===== src/rtl/nios_v1_stream_ram_writer_if.sv =====
// rtl/nios_v1_stream_ram_writer_if.sv - stream sink and on-chip memory write port bundle
interface nios_v1_stream_ram_writer_if;
    logic        snk_valid;
    logic        snk_ready;
    logic [31:0] snk_data;
    logic        snk_sop;
    logic        snk_eop;
    logic [12:0] mem_address;
    logic [3:0]  mem_byteenable;
    logic        mem_chipselect;
    logic        mem_write;
    logic [31:0] mem_writedata;
    logic        mem_clken;

    modport master (
        output snk_valid, snk_data, snk_sop, snk_eop,
        input  snk_ready,
        input  mem_address, mem_byteenable, mem_chipselect, mem_write, mem_writedata, mem_clken
    );

    modport slave (
        input  snk_valid, snk_data, snk_sop, snk_eop,
        output snk_ready,
        output mem_address, mem_byteenable, mem_chipselect, mem_write, mem_writedata, mem_clken
    );
endinterface


===== src/rtl/nios_v1_stream_ram_writer.sv =====
// rtl/nios_v1_stream_ram_writer.sv - captures one stream packet into on-chip memory
// Define STREAM_RAM_WRITER_WRAP_EN to wrap the write pointer instead of stopping when full.
module nios_v1_stream_ram_writer #(
    parameter int BASE_ADDR = 0,
    parameter int DEPTH     = 5120
) (
    input  logic                          clk,
    input  logic                          reset_n,
    input  logic                          start,
    input  logic                          stop,
    nios_v1_stream_ram_writer_if.slave    bus,
    output logic [12:0]                   words_written,
    output logic                          busy,
    output logic                          done,
    output logic                          truncated
);

    localparam logic [12:0] BASE_A   = 13'(BASE_ADDR);
    localparam logic [12:0] DEPTH_W  = 13'(DEPTH);
    localparam logic [12:0] LAST_PTR = 13'(DEPTH - 1);

    typedef enum logic [1:0] {IDLE, ARMED, CAPTURE, DONE} state_t;

    state_t      state;
    logic [12:0] wr_ptr;
    logic        accept;
    logic        store;
    logic        at_last;
    logic        fill_end;
    logic        finish;

    assign bus.mem_clken = 1'b1;

    // snk_ready is only ever high in ARMED/CAPTURE, so accept already implies one of them.
    always_comb begin
        accept  = bus.snk_valid && bus.snk_ready;
        store   = accept && ((state == CAPTURE) || (state == ARMED && bus.snk_sop));
        at_last = (wr_ptr == LAST_PTR);
`ifdef STREAM_RAM_WRITER_WRAP_EN
        fill_end = 1'b0;
`else
        fill_end = at_last;
`endif
        finish  = store && (bus.snk_eop || fill_end);
    end

    always_ff @(posedge clk or negedge reset_n) begin
        if (!reset_n) begin
            state              <= IDLE;
            wr_ptr             <= '0;
            words_written      <= '0;
            busy               <= 1'b0;
            done               <= 1'b0;
            truncated          <= 1'b0;
            bus.snk_ready      <= 1'b0;
            bus.mem_chipselect <= 1'b0;
            bus.mem_write      <= 1'b0;
            bus.mem_address    <= '0;
            bus.mem_writedata  <= '0;
            bus.mem_byteenable <= '0;
        end else begin
            bus.mem_chipselect <= store;
            bus.mem_write      <= store;
            bus.mem_byteenable <= store ? 4'hF : 4'h0;
            if (store) begin
                bus.mem_address   <= BASE_A + wr_ptr;
                bus.mem_writedata <= bus.snk_data;
            end
            done <= 1'b0;

            case (state)
                IDLE: begin
                    if (start && !stop) begin
                        state         <= ARMED;
                        bus.snk_ready <= 1'b1;
                        busy          <= 1'b1;
                        wr_ptr        <= '0;
                        words_written <= '0;
                        truncated     <= 1'b0;
                    end
                end
                ARMED, CAPTURE: begin
                    if (store) begin
                        words_written <= (words_written == DEPTH_W) ? DEPTH_W
                                                                    : words_written + 13'd1;
                        // An eop landing on the last slot is a complete packet, not a truncation.
                        if (at_last && !bus.snk_eop)
                            truncated <= 1'b1;
`ifdef STREAM_RAM_WRITER_WRAP_EN
                        wr_ptr <= at_last ? 13'd0 : wr_ptr + 13'd1;
`else
                        wr_ptr <= wr_ptr + 13'd1;
`endif
                    end
                    if (stop || finish) begin
                        state         <= DONE;
                        bus.snk_ready <= 1'b0;
                        busy          <= 1'b0;
                        done          <= 1'b1;
                    end else if (store) begin
                        state <= CAPTURE;
                    end
                end
                DONE: begin
                    state <= IDLE;
                end
                default: begin
                    state         <= IDLE;
                    bus.snk_ready <= 1'b0;
                    busy          <= 1'b0;
                end
            endcase
        end
    end

endmodule


===== src/flat_wrapper.sv =====
// flat-port wrapper written by rule: the top's interface ports become plain ports
module nios_v1_stream_ram_writer_flat 
#(
    parameter int BASE_ADDR = 0,
    parameter int DEPTH     = 5120
)
  (clk, reset_n, start, stop, words_written, busy, done, truncated, bus_snk_valid, bus_snk_data, bus_snk_sop, bus_snk_eop, bus_snk_ready, bus_mem_address, bus_mem_byteenable, bus_mem_chipselect, bus_mem_write, bus_mem_writedata, bus_mem_clken);
  nios_v1_stream_ram_writer_if bus_i ();
  input  logic clk;
  input  logic reset_n;
  input  logic start;
  input  logic stop;
  output logic [12:0] words_written;
  output logic busy;
  output logic done;
  output logic truncated;
  input wire logic [$bits(bus_i.snk_valid)-1:0] bus_snk_valid;
  input wire logic [$bits(bus_i.snk_data)-1:0] bus_snk_data;
  input wire logic [$bits(bus_i.snk_sop)-1:0] bus_snk_sop;
  input wire logic [$bits(bus_i.snk_eop)-1:0] bus_snk_eop;
  output wire logic [$bits(bus_i.snk_ready)-1:0] bus_snk_ready;
  output wire logic [$bits(bus_i.mem_address)-1:0] bus_mem_address;
  output wire logic [$bits(bus_i.mem_byteenable)-1:0] bus_mem_byteenable;
  output wire logic [$bits(bus_i.mem_chipselect)-1:0] bus_mem_chipselect;
  output wire logic [$bits(bus_i.mem_write)-1:0] bus_mem_write;
  output wire logic [$bits(bus_i.mem_writedata)-1:0] bus_mem_writedata;
  output wire logic [$bits(bus_i.mem_clken)-1:0] bus_mem_clken;
  assign bus_i.snk_valid = bus_snk_valid;
  assign bus_i.snk_data = bus_snk_data;
  assign bus_i.snk_sop = bus_snk_sop;
  assign bus_i.snk_eop = bus_snk_eop;
  assign bus_snk_ready = bus_i.snk_ready;
  assign bus_mem_address = bus_i.mem_address;
  assign bus_mem_byteenable = bus_i.mem_byteenable;
  assign bus_mem_chipselect = bus_i.mem_chipselect;
  assign bus_mem_write = bus_i.mem_write;
  assign bus_mem_writedata = bus_i.mem_writedata;
  assign bus_mem_clken = bus_i.mem_clken;
  nios_v1_stream_ram_writer #(.BASE_ADDR(BASE_ADDR), .DEPTH(DEPTH)) u_core (.clk(clk), .reset_n(reset_n), .start(start), .stop(stop), .bus(bus_i), .words_written(words_written), .busy(busy), .done(done), .truncated(truncated));
endmodule

===== config.mk =====
export PLATFORM = ihp-sg13g2
export DESIGN_NAME = nios_v1_stream_ram_writer_flat
export DESIGN_NICKNAME = d
export VERILOG_FILES = /design/src/rtl/nios_v1_stream_ram_writer_if.sv /design/src/rtl/nios_v1_stream_ram_writer.sv /design/src/flat_wrapper.sv
export SDC_FILE = /design/constraint.sdc
export NUM_CORES = 1
export LEC_CHECK = 0
export BUFFER_PORTS_ARGS = -buffer_cell sg13g2_buf_4
export CORE_AREA = 20 20 133 191
export DETAILED_ROUTE_END_ITERATION = 12
export DIE_AREA = 0 0 153 211
export PLACE_DENSITY_LB_ADDON = 0.12
export SYNTH_ARGS = -nofsm -noshare
export SYNTH_HDL_FRONTEND = slang
export SYNTH_SLANG_ARGS = --single-unit
export TNS_END_PERCENT = 30

===== constraint.sdc =====
create_clock -name clk -period 1.8 [get_ports clk]
set_clock_uncertainty 0.15 [all_clocks]
set_input_delay 0.27 -clock clk [delete_from_list [all_inputs] [get_ports clk]]
set_output_delay 0.27 -clock clk [all_outputs]
set_load 0.01 [all_outputs]

==> flow_summary.yaml, run 1 <==
min_path:
  holdCritPathClass: "primary input to register"
  hold_path_end: "u_core.bus.mem_writedata[25]"
  hold_depth: 2
  hold_start: "bus_snk_data[25]"
timing:
  period_needed_ns: 1.54
  slew_headroom: 0.878
  tightest_slew_ns: 0.305
  rsz0062_at_grt: "no"
  fmax_ghz: 0.651
  hold_viol_final: 0
  drv_fanout: 1
  slew_viol_final: 0
  fin_crit_sh: 0.853
  setup_viol: 0
  tns_ns: 0
floorplanning:
  nWellTaps: 0
  start_util: 0.346
  die_h_um: 211
  die_w_um: 153
  core_um2: 18800
  dieArea_um2: 32300
  ios: 108
  rows: 44
pwr:
  power_density_nw_per_um2: 715
  p_leak_uw: 0.686
  ir_drop_v: 0.0135
  total_power_uw: 6430
detailed_routing:
  wl_metal3_um: 6330
  drt-total-wl_um: 14000
  metal2_length_um: 7410
  avgRoutedWirePerCell_um: 30.1
  drt_iter0_drc: 141
  postRouteAntennaNets: 0
  viasPerCell: 6.03
  drcViolationCount: 0
  highest_layer: "Metal4"
  dr_wl_metal4_um: 246
  drt_first_pass_iters: 4
  vias: 2804
yosys:
  syn_area_per_cell_um2: 20.7
  synth_nets: 353
  seq_area_frac_synth: 0.581
  synth_cells: 314
  ys_ff_latch: 77
  synth_top_cell_area_share: 0.581
  yosysWarnings: 1
  yosysTopAreaCell: "dfrbpq_1"
  synth_area_leaders: "dfrbpq_1 (58%), mux2_1 (13%), o21ai_1 (3.2%), a21oi_1 (2.9%), nand4_1 (2.3%)"
  ys.flop_type: "dfrbpq_1"
  synth_area_um2: 6490
  post_synth_num_cell_types: 30
grt:
  grt_overflow_total: 0
  grt.total_usage: 0.0597
  grt_pass1_vias: 2889
  antenna_found_initial: 0
  grt_pass1_wl_um: 21100
  grt_max_degree: 17
place:
  dpl.cell_count: 439
  port_buffers: 106
  gp_congestion: 0.532
  dp_hpwl_um: 11000
run_status:
  status: "finished with violations"
  violations: "max-fanout violations"
clocking:
  clock_sinks: 77
  htree_levels: 4
  cts_buffers: 17
  cts-root-buf: "buf_8"
  clk_transition_reported_paths_ns: 0.03
  worstSkewPairLatency_ns: 0.29
  cts_tree: "done"
  cts_resized: 0
  clockBufferDepth: 2
layout:
  final_layout_size_suffix_gt1_frac: 0.299
  syn2layout_area_growth_pct: 38.4
  diodes: 0
  final_cells: 465
  nets: 503
worst_setup_path:
  cp.arrival_ns: 1.56
  crit_cells: 6
  cp_cell_sequence: "nand2b_2, a21o_1, buf_2, buf_1, buf_2, mux2_1"
  startpoint_type: "register"
  slowest_delay_ns: 0.24
  worst-endpoint-required_ns: 1.82
  cp-end-kind: "register"
  crit_buf_inv: 3
  rr_startpoint: "u_core.state[0]"
  rr_worst_depth: 6
  r2r-end: "u_core.bus.mem_address[7]"
  cpMaxStageDelayCell: "dfrbpq_1"
  crit_top_cell: "buf_2"
  path_max_fanout: 8
  crit_type: "register to register"
  critPathTopFamily: "buffers and inverters"
  r2r_slack_ns: 0.26
run:
  maxCapViolations: 0
## metrics by stage
stage / hold slack, ns / worst slack (ns) / area [um2] / util
floorplan: 0.138 / 0.626 / 6490 / -
global placement: 0.129 / 0.299 / 8130 / 0.433
detailed placement: 0.129 / 0.271 / 8130 / 0.433
CTS: 0.00107 / 0.278 / 8890 / 0.474
global route: 0.000290 / 0.175 / 8990 / 0.479
finish: 0.0208 / 0.264 / 8990 / 0.479
## layout by cell type (no fill, tap or decap), drive strengths merged
master / n
a21o: 2
a21oi: 21
a221oi: 7
a22oi: 1
and2: 9
and3: 2
and4: 5
buf: 167
dfrbpq: 77
dlygate4sd3: 6
inv: 19
mux2: 47
nand2: 18
nand2b: 7
nand3: 10
nand3b: 3
nand4: 14
nor2: 8
nor2b: 1
nor4: 2
o21ai: 23
or3: 6
or4: 9
tiehi: 1
## per-layer routing
metal | vias to the layer above | track usage
Metal5 | - | 0
Metal1 | 1486 | -
Metal4 | 0 | 0
Metal3 | 39 | 0.0932
Metal2 | 1279 | 0.153
## synthesized netlist by cell type, types with 2 or more instances
library cell	n
a21o_1	2
inv_1	15
nand3_1	10
o21ai_1	23
buf_1	14
nand2b_1	6
or4_1	9
mux2_1	47
a221oi_1	7
and2_1	9
or3_1	6
buf_8	4
buf_2	6
nor4_1	2
a21oi_1	21
and3_1	2
dfrbpq_1	77
and4_1	5
nand3b_1	3
nand4_1	14
nand2_1	17
nor2_1	7
## report_power, final
part / total [uW] / switching, uW / internal [uW]
clock network: 1890 / 559 / 1330
logic: 1330 / 520 / 811
registers: 3210 / 213 / 2990
total: 6430 / 1290 / 5140
## state kept, by name (all words and copies together), names as in the netlist
| register | cells |
|---|---|
| u_core.bus.mem_address | 13 |
| u_core.bus.mem_byteenable | 1 |
| u_core.bus.mem_writedata | 32 |
| u_core.bus.snk_ready | 1 |
| u_core.done | 1 |
| u_core.state | 2 |
| u_core.truncated | 1 |
| u_core.words_written | 13 |
| u_core.wr_ptr | 13 |
## layout make-up
class                   count  area [um2]
tie cells                   1        7.26
multi-input cells         195        2360
clock buffers              17         749
clock inverters             3        16.3
fillers                  1072        9770
flip-flops and latches     77        3770
repair buffers            156        2000
inverters                  16        92.5
## kinds of logic (layout without fill, tap and decap cells)
family	Yosys count	after routing	share of synthesized area
other	1	1	0.00112
DFF	77	77	0.581
and+or+nand+nor	94	94	0.149
muxes	47	47	0.131
AOI/OAI and AO/OA	54	54	0.0827
buffers and inverters	41	192	0.0550
## how the worst max path moves through the flow
| stage | startpoint | end | slack, ns |
|---|---|---|---|
| after floorplan | u_core.words_written[0] | u_core.words_written[7] | 0.63 |
| after global placement | bus_snk_sop | u_core.wr_ptr[8] | 0.30 |
| after detailed placement | bus_snk_sop | u_core.bus.mem_address[7] | 0.27 |
| after CTS | u_core.state[0] | u_core.bus.mem_address[2] | 0.28 |
| after global routing | u_core.state[0] | u_core.bus.mem_address[7] | 0.18 |
| final | u_core.state[0] | u_core.bus.mem_address[7] | 0.26 |
## what timing repair did
action	4_1_cts	5_1_grt
setup endpoints to repair	0	0
endpoints found under the hold margin	0	6
hold buffers	0	6
setup buffers	0	0
Power figures use the tool's default switching activity.
==> inputs of run 2 (changes only) <==
- MAX_ROUTING_LAYER: unset -> Metal4
==> run 2 against run 1 <==
  * The run still ends with max-fanout violations unresolved
  * Register-to-register slack hardly changed
  * Cell area is 0.36% lower
  * Critical path depth stayed put
  * Worst setup slack worse by 0.0026 ns
  * Cell count is 0.43% lower
  * Clock power hardly changed
  * Non-clock buffer count is 2 lower
  * Total power hardly changed
  * Count of clock-buffer cells in the layout stayed put
  * Hold slack worse by 0.00058 ns
  * Via count is 1.3% lower
  * Die area stayed put
  * Largest cell class unchanged
==> flow_summary.yaml, run 2 (synthesis gave the netlist of run 1 again) <==
pwr:
  power_density_nw_per_um2: 717
  ir_drop_v: 0.0135
  p_leak_uw: 0.687
  total_power_uw: 6430
worst_setup_path:
  r2r_slack_ns: 0.26
  slowest_delay_ns: 0.25
  crit_buf_inv: 3
  r2r-end: "u_core.bus.mem_address[7]"
  rr_startpoint: "u_core.state[0]"
  cp_cell_sequence: "nand2b_2, a21o_1, buf_2, buf_1, buf_2, mux2_1"
  cp.arrival_ns: 1.56
  crit_top_cell: "buf_2"
  endpoint: "u_core.bus.mem_address[7]"
  crit_cells: 6
  startpoint_type: "register"
  rr_worst_depth: 6
  cp-end-kind: "register"
  crit_type: "register to register"
  path_max_fanout: 8
  cpMaxStageDelayCell: "dfrbpq_1"
  worst-endpoint-required_ns: 1.82
  critPathTopFamily: "buffers and inverters"
  crit_start: "u_core.state[0]"
detailed_routing:
  avgRoutedWirePerCell_um: 30.3
  postRouteAntennaNets: 0
  drt-total-wl_um: 14000
  drt_first_pass_iters: 4
  drcViolationCount: 0
  viasPerCell: 5.98
  drt_iter0_drc: 136
  vias: 2768
clocking:
  clockBufferDepth: 2
  cts_resized: 0
  clock_sinks: 77
  cts_buffers: 17
  worstSkewPairLatency_ns: 0.29
  htree_levels: 4
  cts_tree: "done"
  cts-root-buf: "buf_8"
  clk_transition_reported_paths_ns: 0.03
timing:
  rsz0062_at_grt: "no"
  slew_viol_final: 0
  hold_viol_final: 0
  period_needed_ns: 1.54
  slew_headroom: 0.878
  drv_fanout: 1
  fmax_ghz: 0.650
  finalWorstSetupSlack_ns: 0.262
  fin_crit_sh: 0.855
  tns_ns: 0
  setup_viol: 0
  tightest_slew_ns: 0.306
grt:
  grt_pass1_wl_um: 21000
  grt_pass1_vias: 2918
  grt_overflow_total: 0
  grt_max_degree: 17
  antenna_found_initial: 0
  grt.total_usage: 0.0828
floorplanning:
  rows: 44
  dieArea_um2: 32300
  die_w_um: 153
  start_util: 0.346
  ios: 108
  nWellTaps: 0
  core_um2: 18800
  die_h_um: 211
min_path:
  holdCritPathClass: "primary input to register"
run_status:
  violations: "max-fanout violations"
  status: "finished with violations"
layout:
  diodes: 0
  final_layout_size_suffix_gt1_frac: 0.300
  top_register: "u_core.bus.mem_writedata"
  largest_reg_flops: 32
  final_util: 0.477
  layout_common_cells: "buf_4 (107), dfrbpq_1 (77), mux2_1 (47)"
  syn2layout_area_growth_pct: 37.9
  layout_commonest_cell: "buf_4"
  nets: 501
  nFillCells: 1074
  postLayoutCellArea_um2: 8960
place:
  port_buffers: 106
  dp_slack_ns: 0.271
  postPlaceCellArea_um2: 8130
  dp_hpwl_um: 11000
  gp_congestion: 0.662
run:
  maxCapViolations: 0
## run 2: cell count changes in the layout (fill, tap and decap cells not counted)
| cell | delta |
|---|---|
| dlygate4sd3_1 | -2 |
## run 2: area by class of cell
type | instances | area (um2) | area share
sequential | 77 | 3770 | 0.421
multi-input combinational | 195 | 2360 | 0.263
timing repair buffer | 154 | 1960 | 0.219
clock buffer | 17 | 749 | 0.0837
inverter | 16 | 92.5 | 0.0103
clock inverter | 3 | 16.3 | 0.00182
tie | 1 | 7.26 | 0.000810
## run 2: worst min path at each step
stage,cells past startpoint,slack [ns],to,from
floorplan,2,0.14,u_core.bus.mem_address[0],u_core.bus.mem_address[0]
global placement,2,0.13,u_core.bus.mem_address[0],u_core.bus.mem_address[0]
detailed placement,2,0.13,u_core.bus.mem_address[0],u_core.bus.mem_address[0]
CTS,2,0.001,u_core.bus.mem_writedata[5],bus_snk_data[5]
global route,2,0.0002,u_core.bus.mem_writedata[16],bus_snk_data[16]
finish,2,0.02,u_core.bus.mem_writedata[25],bus_snk_data[25]
## run 2: what timing repair did
action,4_1_cts,5_1_grt
endpoints found under the hold margin,0,4
setup buffers,0,0
hold buffers,0,4
## run 2: routing by layer
metal   wire (um)  track usage  up-vias
Metal1          -            -     1485
Metal2       7580        0.152     1261
Metal3       6330       0.0933       22
Metal4        106            0        0
Metal5          0            -        -
## run 2: power breakdown
part           switching (uW)  total (uW)  internal [uW]
Clock                     556        1890           1330
Combinational             522        1330            809
Sequential                214        3210           2990
## run 2: through the flow
step           instances  hold WS [ns]
2_1_floorplan        314         0.138
3_3_place_gp         439         0.129
3_5_place_dp         439         0.129
4_1_cts              459       0.00107
5_1_grt              463      0.000166
6_report             463        0.0202
==> inputs of run 3 (changes only) <==
- CORE_AREA: 20 20 133 191 -> 22 22 135 193
- DIE_AREA: 0 0 153 211 -> 0 0 157 215
==> run 3 against run 2 <==
  * Critical endpoint is now u_core.wr_ptr[3]
  * Clock power hardly changed
  * Non-clock buffer count up 12
  * Highest routed layer unchanged
  * The flow still finishes with violations (max-fanout violations)
  * Global-route usage down 0.27 points
  * Cell area rose by 2.6%
  * Maximum frequency rose by 4.1%
  * Critical path type unchanged
  * Routed wire length rose by 1.1%
  * Flip-flop and latch count did not move
  * Via count is 1.2% higher
  * Hold slack barely moved
  * Count of clock-buffer cells in the layout is the same
  * Combinational power barely moved
  * Cell count is 2.6% higher
==> flow_summary.yaml, run 3 (synthesis gave the netlist of run 1 again) <==
run_status:
  status: "finished with violations"
  violations: "max-fanout violations"
layout:
  diodes: 0
  largest_reg_flops: 32
  postLayoutCellArea_um2: 9190
  layout_commonest_cell: "buf_4"
  layout_common_cells: "buf_4 (109), dfrbpq_1 (77), mux2_1 (47)"
  nFillCells: 1066
  top_register: "u_core.bus.mem_writedata"
  nets: 513
  syn2layout_area_growth_pct: 41.5
  final_cells: 475
  final_layout_size_suffix_gt1_frac: 0.286
grt:
  grt_overflow_total: 0
  grt_pass1_vias: 2953
  antenna_found_initial: 0
  grt_max_degree: 17
  grt_pass1_wl_um: 20800
  grt.total_usage: 0.0801
floorplanning:
  start_util: 0.338
  ios: 108
  core_um2: 19200
  die_w_um: 157
  rows: 45
  nWellTaps: 0
  dieArea_um2: 33800
  die_h_um: 215
clocking:
  cts_resized: 0
  cts-root-buf: "buf_8"
  cts_buffers: 17
  clk_transition_reported_paths_ns: 0.03
  worstSkewPairLatency_ns: 0.29
  clockBufferDepth: 2
  cts_tree: "done"
  clock_sinks: 77
  post-cts-setup-buffer-count: 0
  ctsHoldBuffers: 15
  htree_levels: 4
pwr:
  total_power_uw: 6440
  power_density_nw_per_um2: 701
  ir_drop_v: 0.0101
  p_leak_uw: 0.708
place:
  port_buffers: 106
  dpl.cell_count: 434
  dp_hpwl_um: 11100
  gp_congestion: 0.679
  postPlaceCellArea_um2: 8080
timing:
  setup_viol: 0
  fin_crit_sh: 0.821
  period_needed_ns: 1.48
  slew_headroom: 0.905
  tns_ns: 0
  tightest_slew_ns: 0.239
  hold_viol_final: 0
  drv_fanout: 1
  rsz0062_at_grt: "no"
  fmax_ghz: 0.677
  slew_viol_final: 0
  hold_slack_ns: 0.0201
detailed_routing:
  drt_iter0_drc: 100
  postRouteAntennaNets: 0
  drt-total-wl_um: 14200
  drcViolationCount: 0
  vias: 2801
  metal2_length_um: 7630
  drt_first_pass_iters: 4
  avgRoutedWirePerCell_um: 29.8
  dr_wl_metal4_um: 181
  wl_metal3_um: 6370
  viasPerCell: 5.90
worst_setup_path:
  cpMaxStageDelayCell: "dfrbpq_1"
  cp.arrival_ns: 1.50
  path_max_fanout: 8
  cp_cell_sequence: "nand2b_2, a21o_1, buf_2, buf_1, a21oi_1, mux2_1"
  crit_buf_inv: 2
  startpoint_type: "register"
  slowest_delay_ns: 0.25
  critPathTopFamily: "buffers and inverters"
  worst-endpoint-required_ns: 1.82
  cp-end-kind: "register"
  crit_type: "register to register"
run:
  maxCapViolations: 0
min_path:
  holdCritPathClass: "primary input to register"
-- run 3: cell type report --
cell class                      instances  area, um2  share of cell area
Multi-Input combinational cell        195       2360               0.256
Tie cell                                1       7.26            0.000790
Inverter                               16       92.5              0.0101
Sequential cell                        77       3770               0.410
Clock buffer                           17        749              0.0815
Clock inverter                          3       16.3             0.00178
Timing Repair Buffer                  166       2200               0.239
-- run 3: path summary, 6_finish.rpt --
kind | start | endpoint | slack (ns) | depth (start not counted)
setup reg to reg | u_core.state[0] | u_core.wr_ptr[3] | 0.32 | 6
min in group asynchronous | reset_n | u_core.words_written[1] | 0.03 | 1
setup / recovery | u_core.state[0] | u_core.wr_ptr[3] | 0.32 | 6
max in group asynchronous | reset_n | u_core.bus.mem_address[10] | 0.98 | 3
hold / removal | bus_snk_data[7] | u_core.bus.mem_writedata[7] | 0.02 | 2
hold reg to reg | u_core.bus.mem_address[4] | u_core.bus.mem_address[4] | 0.14 | 2
-- run 3: per-stage QoR --
| step | setup slack [ns] | util |
|---|---|---|
| after global placement | 0.324 | 0.421 |
| after floorplan | 0.626 | - |
| after CTS | 0.308 | 0.474 |
| after global routing | 0.221 | 0.479 |
| final | 0.322 | 0.479 |
| after detailed placement | 0.290 | 0.421 |
-- run 3: worst register-to-register path: stages, from the launching register on --
cell	delay, ns
dfrbpq_1	0.25
nand2b_2	0.15
a21o_1	0.21
buf_2	0.16
buf_1	0.18
a21oi_1	0.11
mux2_1	0.15
-- run 3: per-layer routing --
layer | up-vias | global-route usage | share of wire
Metal1 | 1507 | - | -
Metal5 | - | - | 0
Metal2 | 1255 | 0.148 | 0.54
Metal3 | 39 | 0.0897 | 0.45
Metal4 | 0 | 0 | 0.013
-- run 3: report_power, final --
group	switching [uW]	internal, uW	total (uW)
Sequential	219	2990	3210
Clock	554	1330	1890
Combinational	520	820	1340
